--- config.mk ---
export PLATFORM = ihp-sg13g2
export DESIGN_NAME = alu_operand_sequencer
export DESIGN_NICKNAME = d
export VERILOG_FILES = /design/src/rtl/alu_operand_sequencer_pkg.sv /design/src/rtl/alu_operand_sequencer_decoder.sv /design/src/rtl/alu_operand_sequencer.sv
export SDC_FILE = /design/constraint.sdc
export NUM_CORES = 1
export LEC_CHECK = 0
export ABC_AREA = 0
export BUFFER_PORTS_ARGS = -buffer_cell sg13g2_buf_2
export CORE_MARGIN = 30
export CORE_UTILIZATION = 54
export CTS_BUF_LIST = sg13g2_buf_2
export DETAILED_ROUTE_END_ITERATION = 6
export GPL_TIMING_DRIVEN = 0
export PLACE_DENSITY = 0.89
export SLEW_MARGIN = 25
export SYNTH_ARGS = -nofsm -noshare
export SYNTH_HDL_FRONTEND = slang
export SYNTH_SLANG_ARGS = --single-unit
--- constraint.sdc ---
create_clock -name clock -period 2.24 [get_ports clock]
set_input_delay 0.672 -clock clock [delete_from_list [all_inputs] [get_ports clock]]
set_output_delay 0.672 -clock clock [all_outputs]
set_load 0.005 [all_outputs]
--- src/rtl/alu_operand_sequencer_pkg.sv ---
// Shared constants for the ALU operand sequencer: 8051 ALU-class opcodes,
// FSM state encoding and the decoder's classification record.
package alu_operand_sequencer_pkg;

    localparam logic [7:0] NOP_OPCODE = 8'h00;

    localparam logic [7:0] OP_ADD_IMM   = 8'h24;
    localparam logic [7:0] OP_SUBB_IMM  = 8'h94;
    localparam logic [7:0] OP_ANL_IMM   = 8'h54;
    localparam logic [7:0] OP_ORL_IMM   = 8'h44;
    localparam logic [7:0] OP_XRL_IMM   = 8'h64;
    localparam logic [7:0] OP_MOV_A_IMM = 8'h74;

    // Register forms occupy an aligned block of eight; low three bits select Rn.
    localparam logic [7:0] OP_ADD_REG   = 8'h28;
    localparam logic [7:0] OP_SUBB_REG  = 8'h98;
    localparam logic [7:0] OP_ANL_REG   = 8'h58;
    localparam logic [7:0] OP_ORL_REG   = 8'h48;
    localparam logic [7:0] OP_XRL_REG   = 8'h68;
    localparam logic [7:0] OP_MOV_A_REG = 8'hE8;
    localparam logic [7:0] OP_MOV_RN_IMM = 8'h78;

    localparam int NUM_FORMS = 6;

    localparam logic [NUM_FORMS-1:0][7:0] IMM_FORMS = {
        OP_ADD_IMM, OP_SUBB_IMM, OP_ANL_IMM, OP_ORL_IMM, OP_XRL_IMM, OP_MOV_A_IMM
    };

    localparam logic [NUM_FORMS-1:0][7:0] REG_FORM_BASES = {
        OP_ADD_REG, OP_SUBB_REG, OP_ANL_REG, OP_ORL_REG, OP_XRL_REG, OP_MOV_A_REG
    };

    typedef enum logic [2:0] {
        ST_IDLE      = 3'd0,
        ST_FETCH_IMM = 3'd1,
        ST_READ_REG  = 3'd2,
        ST_ISSUE     = 3'd3,
        ST_WRITEBACK = 3'd4
    } seq_state_t;

    typedef struct packed {
        logic legal;
        logic needs_imm;
        logic needs_reg;
        logic wb_to_rn;
    } op_class_t;

endpackage

--- src/rtl/alu_operand_sequencer_decoder.sv ---
// Combinational classifier: opcode -> {legal, needs_imm, needs_reg, wb_to_rn}.
module alu_opcode_decoder
    import alu_operand_sequencer_pkg::*;
(
    input  logic [7:0] opcode,
    output op_class_t  op_class
);

    logic [NUM_FORMS-1:0] imm_hit;
    logic [NUM_FORMS-1:0] reg_hit;
    logic                 mov_rn_hit;

    genvar gi;
    generate
        for (gi = 0; gi < NUM_FORMS; gi++) begin : g_form
            assign imm_hit[gi] = (opcode == IMM_FORMS[gi]);
            assign reg_hit[gi] = (opcode[7:3] == REG_FORM_BASES[gi][7:3]);
        end
    endgenerate

    assign mov_rn_hit = (opcode[7:3] == OP_MOV_RN_IMM[7:3]);

    always_comb begin
        op_class           = '0;
        op_class.needs_imm = (|imm_hit) | mov_rn_hit;
        op_class.needs_reg = |reg_hit;
        op_class.wb_to_rn  = mov_rn_hit;
        op_class.legal     = op_class.needs_imm | op_class.needs_reg;
    end

endmodule

--- src/rtl/alu_operand_sequencer.sv ---
// Decodes ALU-class 8051 opcodes, gathers operands, issues one ALU cycle and
// writes the result back to ACC or Rn; one instruction in flight at a time.
module alu_operand_sequencer
    import alu_operand_sequencer_pkg::*;
(
    input  logic       clock,
    input  logic       reset,
    input  logic       instr_valid,
    input  logic [7:0] instr_byte,
    output logic       instr_ready,
    input  logic [7:0] acc_in,
    output logic [2:0] rf_raddr,
    input  logic [7:0] rf_rdata,
    output logic [7:0] alu_operand1,
    output logic [7:0] alu_operand2,
    output logic [7:0] alu_opcode,
    output logic       alu_en,
    input  logic [8:0] alu_result,
    output logic       wb_en,
    output logic       wb_sel,
    output logic [2:0] wb_addr,
    output logic [7:0] wb_data,
    output logic       busy,
    output logic       illegal
);

    seq_state_t state_reg;
    logic [7:0] opcode_reg;
    logic [7:0] operand_reg;
    logic [7:0] op1_hold_reg;
    logic [2:0] rn_reg;
    logic       wb_to_rn_reg;
    logic       wb_en_reg;
    logic       wb_sel_reg;
    logic [2:0] wb_addr_reg;
    logic       illegal_reg;
    op_class_t  byte_class;
    logic       unused_alu_carry;

    alu_opcode_decoder u_decoder (
        .opcode   (instr_byte),
        .op_class (byte_class)
    );

    // Carry out of the ALU is consumed elsewhere; only the 8-bit result is written back.
    assign unused_alu_carry = alu_result[8];

    always_ff @(posedge clock or negedge reset) begin
        if (!reset) begin
            state_reg    <= ST_IDLE;
            opcode_reg   <= NOP_OPCODE;
            operand_reg  <= 8'h00;
            op1_hold_reg <= 8'h00;
            rn_reg       <= 3'd0;
            wb_to_rn_reg <= 1'b0;
            wb_en_reg    <= 1'b0;
            wb_sel_reg   <= 1'b0;
            wb_addr_reg  <= 3'd0;
            illegal_reg  <= 1'b0;
        end else begin
            illegal_reg <= 1'b0;
            unique case (state_reg)
                ST_IDLE: begin
                    if (instr_valid) begin
                        if (byte_class.legal) begin
                            opcode_reg   <= instr_byte;
                            rn_reg       <= instr_byte[2:0];
                            wb_to_rn_reg <= byte_class.wb_to_rn;
                            state_reg    <= byte_class.needs_imm ? ST_FETCH_IMM : ST_READ_REG;
                        end else begin
                            illegal_reg <= 1'b1;
                        end
                    end
                end
                ST_FETCH_IMM: begin
                    if (instr_valid) begin
                        operand_reg <= instr_byte;
                        state_reg   <= ST_ISSUE;
                    end
                end
                ST_READ_REG: begin
                    operand_reg <= rf_rdata;
                    state_reg   <= ST_ISSUE;
                end
                ST_ISSUE: begin
                    op1_hold_reg <= acc_in;
                    wb_en_reg    <= 1'b1;
                    wb_sel_reg   <= wb_to_rn_reg;
                    wb_addr_reg  <= wb_to_rn_reg ? rn_reg : 3'd0;
                    state_reg    <= ST_WRITEBACK;
                end
                ST_WRITEBACK: begin
                    wb_en_reg   <= 1'b0;
                    wb_sel_reg  <= 1'b0;
                    wb_addr_reg <= 3'd0;
                    state_reg   <= ST_IDLE;
                end
                default: state_reg <= ST_IDLE;
            endcase
        end
    end

    assign instr_ready  = (state_reg == ST_IDLE) || (state_reg == ST_FETCH_IMM);
    assign busy         = (state_reg != ST_IDLE);
    assign illegal      = illegal_reg;
    // The register bank samples the address at the opcode handshake edge.
    assign rf_raddr     = (state_reg == ST_IDLE) ? instr_byte[2:0] : rn_reg;
    assign alu_en       = (state_reg == ST_ISSUE);
    assign alu_opcode   = (state_reg == ST_ISSUE) ? opcode_reg : NOP_OPCODE;
    assign alu_operand1 = (state_reg == ST_ISSUE) ? acc_in : op1_hold_reg;
    assign alu_operand2 = operand_reg;
    assign wb_en        = wb_en_reg;
    assign wb_sel       = wb_sel_reg;
    assign wb_addr      = wb_addr_reg;
    assign wb_data      = wb_en_reg ? alu_result[7:0] : 8'h00;

endmodule

## Word-level counts from Yosys, hierarchy flattened

Cells that the tools add are included.

| storage, ports and cells | value |
|---|---|
| register bits | 37 |
| input port bits | 36 |
| output and inout bits | 44 |
| logic and storage cells | 60 |

| cells by class | value |
|---|---|
| muxes and demuxes | 18 |
| eq/ne operators | 20 |
| reductions and logical operators | 10 |
| bitwise gates (word level) | 2 |

Operators with widths:

| cell | number |
|---|---|
| $eq 8x7->1 const B | 4 |
| $mux 8 | 4 |
| $eq 5x4->1 const B | 4 |
| $pmux 8 s2 | 1 |
| $mux 3 | 5 |
| $pmux 3 s4 | 1 |
| $reduce_or 6->1 | 2 |
| $eq 5x5->1 const B | 2 |
| $eq 8x6->1 const B | 1 |
| $eq 8x8->1 const B | 1 |
| $eq 3x2->1 const B | 2 |
| $ne 2x2->1 const B | 3 |
| $pmux 3 s2 | 1 |
| $reduce_and 3->1 | 2 |
| $eq 5x3->1 const B | 1 |
| $pmux 1 s2 | 2 |
| $reduce_bool 2->1 | 2 |
| $eq 3x1->1 const B | 1 |
| $eq 3x3->1 const B | 1 |
| $logic_not 3->1 | 1 |
| $mux 1 | 3 |
| $reduce_bool 3->1 | 1 |
| $mux 2 | 1 |
| $or 1x1->1 | 2 |
| 2 further kinds | 2 |

## Logic depth before layout (Yosys ltp)

Gate-level depths: netlist of the first run.

| logic depth | value |
|---|---|
| word-level depth | 7 |
| mapped depth | 7 |

## Cells and area by module

A second synthesis of the first run with hierarchy kept.

| second synthesis, totals | value |
|---|---|
| cell total of the unflattened synthesis | 156 |
| area total of the unflattened synthesis | 3155.2 um^2 |

Modules (own cells, without submodules):

| module | cells each | times used | area an instance (um^2) | seq. area each (um^2) |
|---|---|---|---|---|
| alu_operand_sequencer | 135 | 1 | 2955.7 | 1665.6 |
| alu_opcode_decoder | 21 | 1 | 199.6 | 0.0 |

## Worst setup path before layout of the first run

No wires, ideal clock.

| path | value |
|---|---|
| path kind | register -> output |
| from | register state_reg[0] |
| to | output port alu_opcode[0] |
| data arrival time | 0.806 ns |
| path buffers | 2 |
| cell stages (with the launch flop) | 6 |
| setup slack | 0.762 ns |
| data required time | 1.568 ns |
| cell sequence | dfrbpq_1 -> nor2b_1 -> and2_1 -> buf_2 -> buf_2 -> and2_1 |

| between the ends | value |
|---|---|
| word-level cells in the longest chain between the ends | 2 |

Ends and longest elaborated chain:

| element | RTL line | source |
|---|---|---|
| start: declaration | alu_operand_sequencer.sv:27 | `seq_state_t state_reg;` |
| start signal: assignment | alu_operand_sequencer.sv:69 | `state_reg <= byte_class.needs_imm ? ST_FETCH_IMM : ST_READ_REG;` |
| $eq 3x2->1 | - |  |
| via alu_en | alu_operand_sequencer.sv:17 | `output logic alu_en,` |
| $mux 8 | alu_operand_sequencer.sv:109 | `assign alu_opcode = (state_reg == ST_ISSUE) ? opcode_reg : NOP_OPCODE;` |
| end: declaration | alu_operand_sequencer.sv:16 | `output logic [7:0] alu_opcode,` |

The timed path passes the listed nets, and every way through them passes these cells.

## Final worst setup path of the first run

| path | value |
|---|---|
| from | register state_reg[1] |
| to | output port alu_opcode[2] |

| between the ends | value |
|---|---|
| word-level cells in the longest chain between the ends | 2 |

Ends and longest elaborated chain:

| element | RTL line |
|---|---|
| $eq 3x2->1 | alu_operand_sequencer.sv:109 |
| $mux 8 | alu_operand_sequencer.sv:109 |

No other way between the ends.

==> results of run 1 <==
==> layer usage <==
layer | wire length, um | vias to the layer above | part of all wire (%) | track usage, %
Metal2 | 3410 | 709 | 44 | 12.1
Metal3 | 4200 | 41 | 54 | 10.6
Metal5 | 0 | - | 0 | 0
Metal1 | - | 812 | - | -
Metal4 | 207 | 0 | 2.6 | 0.101
==> worst reg2reg max path, stage by stage, from the launching register on <==
cell	delay (ps)
dfrbpq_1	190
buf_2	80
buf_1	160
nor2b_2	80
nand2_1	70
buf_2	90
buf_1	160
mux2_1	200
mux2_1	110
==> cell usage in the layout (no fill, tap or decap), drive strengths merged <==
master  Yosys  final
a21o        1      1
nand3       3      3
mux2       24     24
a221oi      6      6
a21oi       5      5
nor3        5      5
o21ai       9      9
nor2b       6      6
nor2       23     23
buf         7    106
a22oi       2      2
nand2b      1      1
and3        1      1
nand2      15     15
inv         6     12
and2       19     19
dfrbpq     34     34
or2         4      4
==> power breakdown <==
| part | total [mW] | switching (mW) | internal (mW) |
|---|---|---|---|
| Clock | 0.227 | 0.140 | 0.0870 |
| Combinational | 0.946 | 0.439 | 0.507 |
| Sequential | 1.31 | 0.0933 | 1.21 |
==> how the worst min path moves through the flow <==
stage,startpoint,end,cells past startpoint
after floorplan,opcode_reg[3]$_DFFE_PN0P_,opcode_reg[3]$_DFFE_PN0P_,2
after global placement,alu_operand2[0]$_DFFE_PN0P_,alu_operand2[0]$_DFFE_PN0P_,2
after detailed placement,opcode_reg[4]$_DFFE_PN0P_,opcode_reg[4]$_DFFE_PN0P_,1
after CTS,opcode_reg[4]$_DFFE_PN0P_,opcode_reg[4]$_DFFE_PN0P_,1
after global routing,opcode_reg[4]$_DFFE_PN0P_,opcode_reg[4]$_DFFE_PN0P_,1
final,opcode_reg[4]$_DFFE_PN0P_,opcode_reg[4]$_DFFE_PN0P_,1
==> kinds of logic after synthesis <==
group                  after synthesis  synth area share, %
AO/OA/AOI/OAI                       23                 8.02
AND/OR/NAND/NOR                     77                 21.2
buffers and inverters               13                 2.93
flip-flops                          34                 53.7
multiplexers                        24                 14.1
==> timing repair <==
item                                   in CTS  in global routing
endpoints found under the hold margin       0                  0
pin swaps                                   0                  0
setup endpoints to repair                   7                  7
gates resized for setup                     1                  1
==> through the flow <==
stage,hold slack (ps),power [mW],setup WS (ps)
after floorplan,287,1.81,762
after global placement,294,2.22,566
after detailed placement,301,2.27,235
after CTS,319,2.50,33.9
after global routing,327,2.62,5.76
final,318,2.48,99.4
==> area by class of cell <==
cell class / count / area (um2)
Clock inverter: 6 / 32.7
Sequential cell: 34 / 1670
Timing Repair Buffer: 90 / 798
Multi-Input combinational cell: 124 / 1340
Clock buffer: 9 / 81.6
Inverter: 6 / 32.7
Buffer: 7 / 58.1
Fill cell: 256 / 1400
==> flow_summary.yaml, run 1 <==
run_status:
  status: "completed"
critical_path:
  crit_fanout: 8
  worstPathRequired_ps: 1570
  end_kind: "output port"
  r2r-start: "state_reg[1]$_DFFE_PN0P_"
  r2r-end: "alu_operand2[5]$_DFFE_PN0P_"
  worst_path_max_delay_cell: "dfrbpq_1"
  rr_worst_depth: 8
  critPathArrivalTime_ps: 1470
  rrSetupSlack_ps: 980
  crit_end: "alu_opcode[2]"
  critPathLaunch: "state_reg[1]$_DFFE_PN0P_"
  crit_top_cell: "buf_2"
  start_kind: "flop"
  cp.depth: 9
  cp_top_family: "buffers and inverters"
  crit_buf_inv: 7
  timing.setup.critical_path_class: "flop to output port"
  slowest_delay_ps: 190
  crit_path_cell_trace: "buf_2, buf_1, and2_1, buf_2, buf_2, buf_2, buf_2, and2_1, buf_2"
floorplanning:
  num_rows: 19
  ioPinCount: 80
  core_um2: 5410
  dieWidth_um: 136
  taps: 0
  start_util_pct: 57.3
  die_h_um: 136
  die_area_um2: 18400
finish:
  diodes: 0
  design_area_um2: 4010
  fin_util_pct: 74.1
  nets: 308
  drive_above_1_share_pct: 36.2
  final_cells: 276
  area_growth_pct: 29.4
synth:
  ys_warn_count: 1
  synth_cells: 171
  synth.most_common_cell: "dfrbpq_1"
  syn_area_um2: 3100
  synth_commonest_cells: "dfrbpq_1, mux2_1, nor2_1"
  syn_nets: 207
  yosysSeqAreaShare_pct: 53.7
  netlist_top_cells_area: "dfrbpq_1, mux2_1, and2_1, nor2_1, nand2_1"
  synth_top_area_share_pct: 53.7
  synth_cell_types: 22
  ys_ff_latch: 34
  avgSynthCellArea_um2: 18.1
  ys.flop_type: "dfrbpq_1"
  yosys.area.top_type: "dfrbpq_1"
sta:
  max-slew-margin-rel_pct: 86.6
  hold_viol: 0
  min_period_ps: 2140
  tightest_slew_ps: 336
  clock.fmax_mhz: 467
  grt_setup_unrepaired: "no"
  slew_violations: 0
  finalSetupViolCount: 0
  drv_fanout: 0
  setup_tns_ps: 0
  fin_crit_sh_pct: 95.6
  clock_skew_ps: 10.0
route:
  wl_per_cell_um: 28.3
  dr.first_iter.drc_count: 81
  drc_errors: 0
  vias: 1562
  ant_nets: 0
  totalWireLength_um: 7820
  drtPass1Iterations: 4
  viasPerCell: 5.66
global_routing:
  overflow: 0
  grt_pass1_wl_um: 11000
  grt_pass1_vias: 1573
  antenna_found_initial: 0
  grt_max_degree: 9
  grt_use_total_pct: 5.68
power:
  ir_drop_mv: 3.75
  powerDensity_nw_per_um2: 618
  power_leakage_nw: 113
clock_tree:
  clk_pin_slew_ps: 60
  h-tree-depth: 3
  clock_sinks: 34
  cts_root_buf: "buf_2"
  cts_buffers: 9
  post_cts.repair.setup_buffers: 0
  clk_latency_ps: 240
  cts_tree: "built"
  clock_path_buffers: 2
  postCtsHoldBufs: 0
worst_hold_path:
  hold_class: "flop to flop"
placement:
  io_buffers: 78
  dpl_cell_area_um2: 3890
  hpwl_um: 6470
  placed_cells: 261
  routabilityCongestion: 0.596
flow_run:
  maxCapViolations: 0
(Power assumes the default switching activity.)
==> inputs of run 2 (changes only) <==
BUFFER_PORTS_ARGS = -buffer_cell sg13g2_buf_1   (was -buffer_cell sg13g2_buf_2)
==> run 2 against run 1 <==
  * Die area unchanged
  * Via count is 5.5% lower
  * Combinational power down 9.1%
  * Non-clock buffer count is the same
  * Final cell count unchanged
  * Hold slack got worse by 4.4 ps
  * Clock skew grew 3.6 ps
  * Global-route usage about the same
  * Total power decreased by 3.4%
  * Fmax grew 1.6%
  * First-iteration DRC count fell by 43%
  * Sequential share of layout area rose by 1.5 points
  * Critical path type unchanged
  * Critical endpoint unchanged
  * Largest cell class unchanged
  * Largest power group unchanged
==> flow_summary.yaml, run 2 (synthesized netlist as in run 1, its figures left out) <==
clock_tree:
  cts_root_buf: "buf_2"
  clk_pin_slew_ps: 50
  post_cts.repair.setup_buffers: 0
  clock_sinks: 34
  cts_tree: "built"
  clk_latency_ps: 250
  h-tree-depth: 3
  cts_buffers: 9
  clock_path_buffers: 2
floorplanning:
  die_area_um2: 18400
  die_h_um: 136
  start_util_pct: 57.3
  core_um2: 5410
  taps: 0
  dieWidth_um: 136
  num_rows: 19
  ioPinCount: 80
sta:
  timing.hold.ws_ps: 313
  setup_tns_ps: 0
  clock.fmax_mhz: 475
  min_period_ps: 2110
  fin_crit_sh_pct: 94.0
  hold_viol: 0
  grt_setup_unrepaired: "no"
  finalSetupViolCount: 0
  tightest_slew_ps: 292
  slew_violations: 0
  drv_fanout: 0
  max-slew-margin-rel_pct: 88.3
  clock_skew_ps: 13.7
critical_path:
  crit_top_cell: "buf_2"
  r2r-end: "alu_operand2[5]$_DFFE_PN0P_"
  rrSetupSlack_ps: 1050
  crit_fanout: 8
  worst_path_max_delay_cell: "dfrbpq_1"
  r2r-start: "state_reg[1]$_DFFE_PN0P_"
  timing.setup.critical_path_class: "flop to output port"
  rr_worst_depth: 8
  start_kind: "flop"
  crit_path_cell_trace: "nor2b_2, and2_1, buf_2, buf_2, buf_2, buf_2, and2_1, buf_1"
  end_kind: "output port"
  worstPathRequired_ps: 1570
  critPathArrivalTime_ps: 1430
  crit_buf_inv: 5
  slowest_delay_ps: 240
  cp_top_family: "buffers and inverters"
finish:
  area_growth_pct: 25.1
  final_cells: 276
  nets: 308
  n_fill_cell: 266
  multiInputGateArea_um2: 1350
  mostFrequentLayoutCells: "buf_1, dfrbpq_1, mux2_1, nor2_1, and2_1"
  diodes: 0
  fin_util_pct: 71.6
  mostFrequentLayoutCell: "buf_1"
  seqCellArea_um2: 1670
  drive_above_1_share_pct: 8.70
  design_area_um2: 3880
placement:
  hpwl_um: 6410
  routabilityCongestion: 0.595
  dpl_cell_area_um2: 3750
  placed_cells: 261
  io_buffers: 78
route:
  totalWireLength_um: 7590
  ant_nets: 0
  dr.first_iter.drc_count: 46
  vias: 1476
  wl_per_cell_um: 27.5
  drc_errors: 0
  viasPerCell: 5.35
  drtPass1Iterations: 4
global_routing:
  grt_use_total_pct: 5.71
  antenna_found_initial: 0
  overflow: 0
  grt_pass1_vias: 1623
  grt_pass1_wl_um: 11100
  grt_max_degree: 9
run_status:
  status: "completed"
power:
  power_leakage_nw: 117
  powerDensity_nw_per_um2: 617
  ir_drop_mv: 3.73
worst_hold_path:
  holdPathStages: 2
  min_from: "alu_operand2[0]$_DFFE_PN0P_"
  hold_class: "flop to flop"
  hold_end: "alu_operand2[0]$_DFFE_PN0P_"
flow_run:
  maxCapViolations: 0
==> run 2: cell count changes in the layout (fill, tap and decap cells not counted) <==
cell	before	now
nor2b_2	4	5
buf_1	13	90
buf_2	93	16
nor2b_1	2	1
==> run 2: power by group <==
group	internal [mW]	switching (mW)	total (mW)
clock	0.0869	0.141	0.228
combinational	0.437	0.423	0.860
sequential	1.21	0.0928	1.30
==> run 2: how the worst max path moves through the flow <==
stage | start | to | slack (ps) | cells past startpoint
finish | state_reg[0]$_DFFE_PN0P_ | alu_opcode[2] | 130 | 8
floorplan | state_reg[0]$_DFFE_PN0P_ | alu_opcode[0] | 760 | 5
global route | state_reg[0]$_DFFE_PN0P_ | alu_opcode[4] | 20 | 8
detailed placement | state_reg[1]$_DFFE_PN0P_ | alu_opcode[4] | 200 | 9
CTS | state_reg[1]$_DFFE_PN0P_ | alu_opcode[4] | 20 | 9
global placement | instr_byte[5] | opcode_reg[0]$_DFFE_PN0P_ | 520 | 6
==> run 2: layout make-up <==
| class | count | share of cell area, % |
|---|---|---|
| sequential | 34 | 43.0 |
| multi-input combinational | 124 | 34.7 |
| timing repair buffer | 90 | 17.0 |
| clock buffer | 9 | 2.11 |
| buffer | 7 | 1.50 |
| clock inverter | 6 | 0.843 |
| inverter | 6 | 0.843 |
==> run 2: per-stage QoR <==
stage          total power [mW]  worst slack [ps]
2_1_floorplan              1.81               762
3_3_place_gp               2.13               521
3_5_place_dp               2.19               200
4_1_cts                    2.41              15.4
5_1_grt                    2.54              17.9
6_report                   2.39               134
==> run 2: routing by layer <==
| metal | routed length [um] | GRT usage (%) |
|---|---|---|
| Metal4 | 76 | 0 |
| Metal2 | 3460 | 12.6 |
| Metal3 | 4060 | 10.4 |
| Metal5 | 7 | 0 |
==> run 2: worst min-delay path: cells and delay by family (launching register included) <==
| family | cells | cell delay, ps |
|---|---|---|
| flops | 1 | 190 |
| simple gates | 2 | 100 |
==> run 2: repair_timing <==
item | 4_1_cts | 5_1_grt
gates resized for setup | 1 | 3
endpoints found under the setup margin | 7 | 7
hold buffers | 0 | 0
==> inputs of run 3 (changes only) <==
CORE_UTILIZATION = 53   (was 54)
CTS_BUF_LIST = sg13g2_buf_16   (was sg13g2_buf_2)
PLACE_DENSITY = 0.87   (was 0.89)
==> run 3 against run 2 <==
  * Count of clock-buffer cells in the layout stayed put
  * Via count is 3.5% higher
  * Cell area is 8.2% higher
  * Critical endpoint is now alu_opcode[3]
  * Highest routed layer is now Metal4
==> flow_summary.yaml, run 3 (synthesized netlist as in run 1, its figures left out) <==
clock_tree:
  cts_buffers: 9
  clk_pin_slew_ps: 20
  clock_path_buffers: 2
  h-tree-depth: 3
  clock_sinks: 34
  clk_latency_ps: 160
  cts_root_buf: "buf_16"
  cts_tree: "built"
placement:
  io_buffers: 78
  hpwl_um: 6620
  routabilityCongestion: 0.552
  dpl_cell_area_um2: 3750
critical_path:
  critPathArrivalTime_ps: 1420
  end_kind: "output port"
  worstPathRequired_ps: 1570
  crit_path_cell_trace: "nor2b_1, and2_1, buf_2, buf_2, buf_2, buf_1, and2_1, buf_1"
  crit_buf_inv: 5
  r2r-end: "alu_operand2[5]$_DFFE_PN0P_"
  worst_path_max_delay_cell: "dfrbpq_1"
  crit_top_cell: "buf_2"
  cp_top_family: "buffers and inverters"
  start_kind: "flop"
  rr_worst_depth: 8
  timing.setup.critical_path_class: "flop to output port"
  slowest_delay_ps: 220
  r2r-start: "state_reg[1]$_DFFE_PN0P_"
  rrSetupSlack_ps: 1000
  crit_fanout: 8
power:
  ir_drop_mv: 5.91
  power_leakage_nw: 130
  total_power_mw: 2.99
  powerDensity_nw_per_um2: 713
finish:
  mostFrequentLayoutCells: "buf_1, dfrbpq_1, mux2_1, nor2_1, and2_1"
  diodes: 0
  drive_above_1_share_pct: 7.61
  multiInputGateArea_um2: 1340
  mostFrequentLayoutCell: "buf_1"
  area_growth_pct: 35.4
  seqCellArea_um2: 1670
  n_fill_cell: 249
  design_area_um2: 4190
  nets: 308
route:
  viasPerCell: 5.54
  dr.first_iter.drc_count: 102
  totalWireLength_um: 7970
  vias: 1528
  ant_nets: 0
  wl_per_cell_um: 28.9
  drtPass1Iterations: 4
  drc_errors: 0
worst_hold_path:
  hold_end: "alu_operand2[6]$_DFFE_PN0P_"
  holdPathStages: 2
  min_from: "alu_operand2[6]$_DFFE_PN0P_"
  hold_class: "flop to flop"
floorplanning:
  die_h_um: 136
  num_rows: 20
  start_util_pct: 54.1
  dieWidth_um: 136
  core_um2: 5730
  taps: 0
  die_area_um2: 18600
  ioPinCount: 80
sta:
  slew_violations: 0
  clock.fmax_mhz: 478
  max-slew-margin-rel_pct: 88.2
  drv_fanout: 0
  hold_viol: 0
  tightest_slew_ps: 296
  setup_tns_ps: 0
  finalSetupViolCount: 0
  clock_skew_ps: 0.890
  min_period_ps: 2090
  grt_setup_unrepaired: "no"
  fin_crit_sh_pct: 93.3
global_routing:
  metal4_usage_pct: 0
  grt-busiest-layer: "Metal2"
  grt_max_degree: 9
  grt_pass1_wl_um: 11400
  metal3_usage_pct: 9.51
  overflow: 0
  grt_use_total_pct: 5.86
  grt_pass1_vias: 1595
  antenna_found_initial: 0
  grtUsagemetal2_pct: 14.5
run_status:
  status: "completed"
flow_run:
  maxCapViolations: 0
## run 3: changes by cell type in the layout (fill, tap and decap cells not counted)
cell,before,now
buf_2,16,5
buf_16,0,9
buf_1,90,92
nor2b_1,1,2
nor2b_2,5,4
## run 3: worst min-delay path: cells and delay by family, from the launching register on
family	cells	cell delay, ps
DFF	1	170
and+or+nand+nor	2	100
## run 3: area by class of cell
type	count	share of cell area [%]
plain buffers	7	1.38
inverters	6	0.779
flip-flops and latches	34	39.7
multi-input cells	124	32.0
clock inverters	6	0.779
clock buffers	9	9.73
repair buffers	90	15.6
## run 3: worst max-delay path by stage
stage | from | end | cells past startpoint
2_1_floorplan | state_reg[0]$_DFFE_PN0P_ | alu_opcode[0] | 5
3_3_place_gp | state_reg[0]$_DFFE_PN0P_ | alu_opcode[3] | 6
3_5_place_dp | state_reg[0]$_DFFE_PN0P_ | alu_opcode[2] | 8
4_1_cts | state_reg[0]$_DFFE_PN0P_ | alu_opcode[2] | 8
5_1_grt | state_reg[1]$_DFFE_PN0P_ | alu_opcode[3] | 9
6_report | state_reg[0]$_DFFE_PN0P_ | alu_opcode[3] | 8
## run 3: where the power goes
part,switching (mW),total [mW],internal (mW)
Sequential,0.0973,1.32,1.22
Clock,0.216,0.807,0.590
Combinational,0.436,0.867,0.431
## run 3: per-stage QoR
stage	setup WS [ps]	util, %	hold WS [ps]	instances
final	150	73.2	305	276
after global routing	27.3	73.2	317	276
after CTS	50.4	73.1	307	276
after detailed placement	243	65.4	300	261
after global placement	528	63.9	296	249
after floorplan	762	-	287	171
## run 3: layer usage
layer	up-vias	routed length, um
Metal1	812	-
Metal2	676	4000
Metal3	40	3690
Metal4	0	273
Metal5	-	0
## run 3: timing repair
item	in CTS	in global routing
hold buffers	0	0
gates resized for setup	0	1
setup endpoints to repair	0	7
setup buffers	0	0
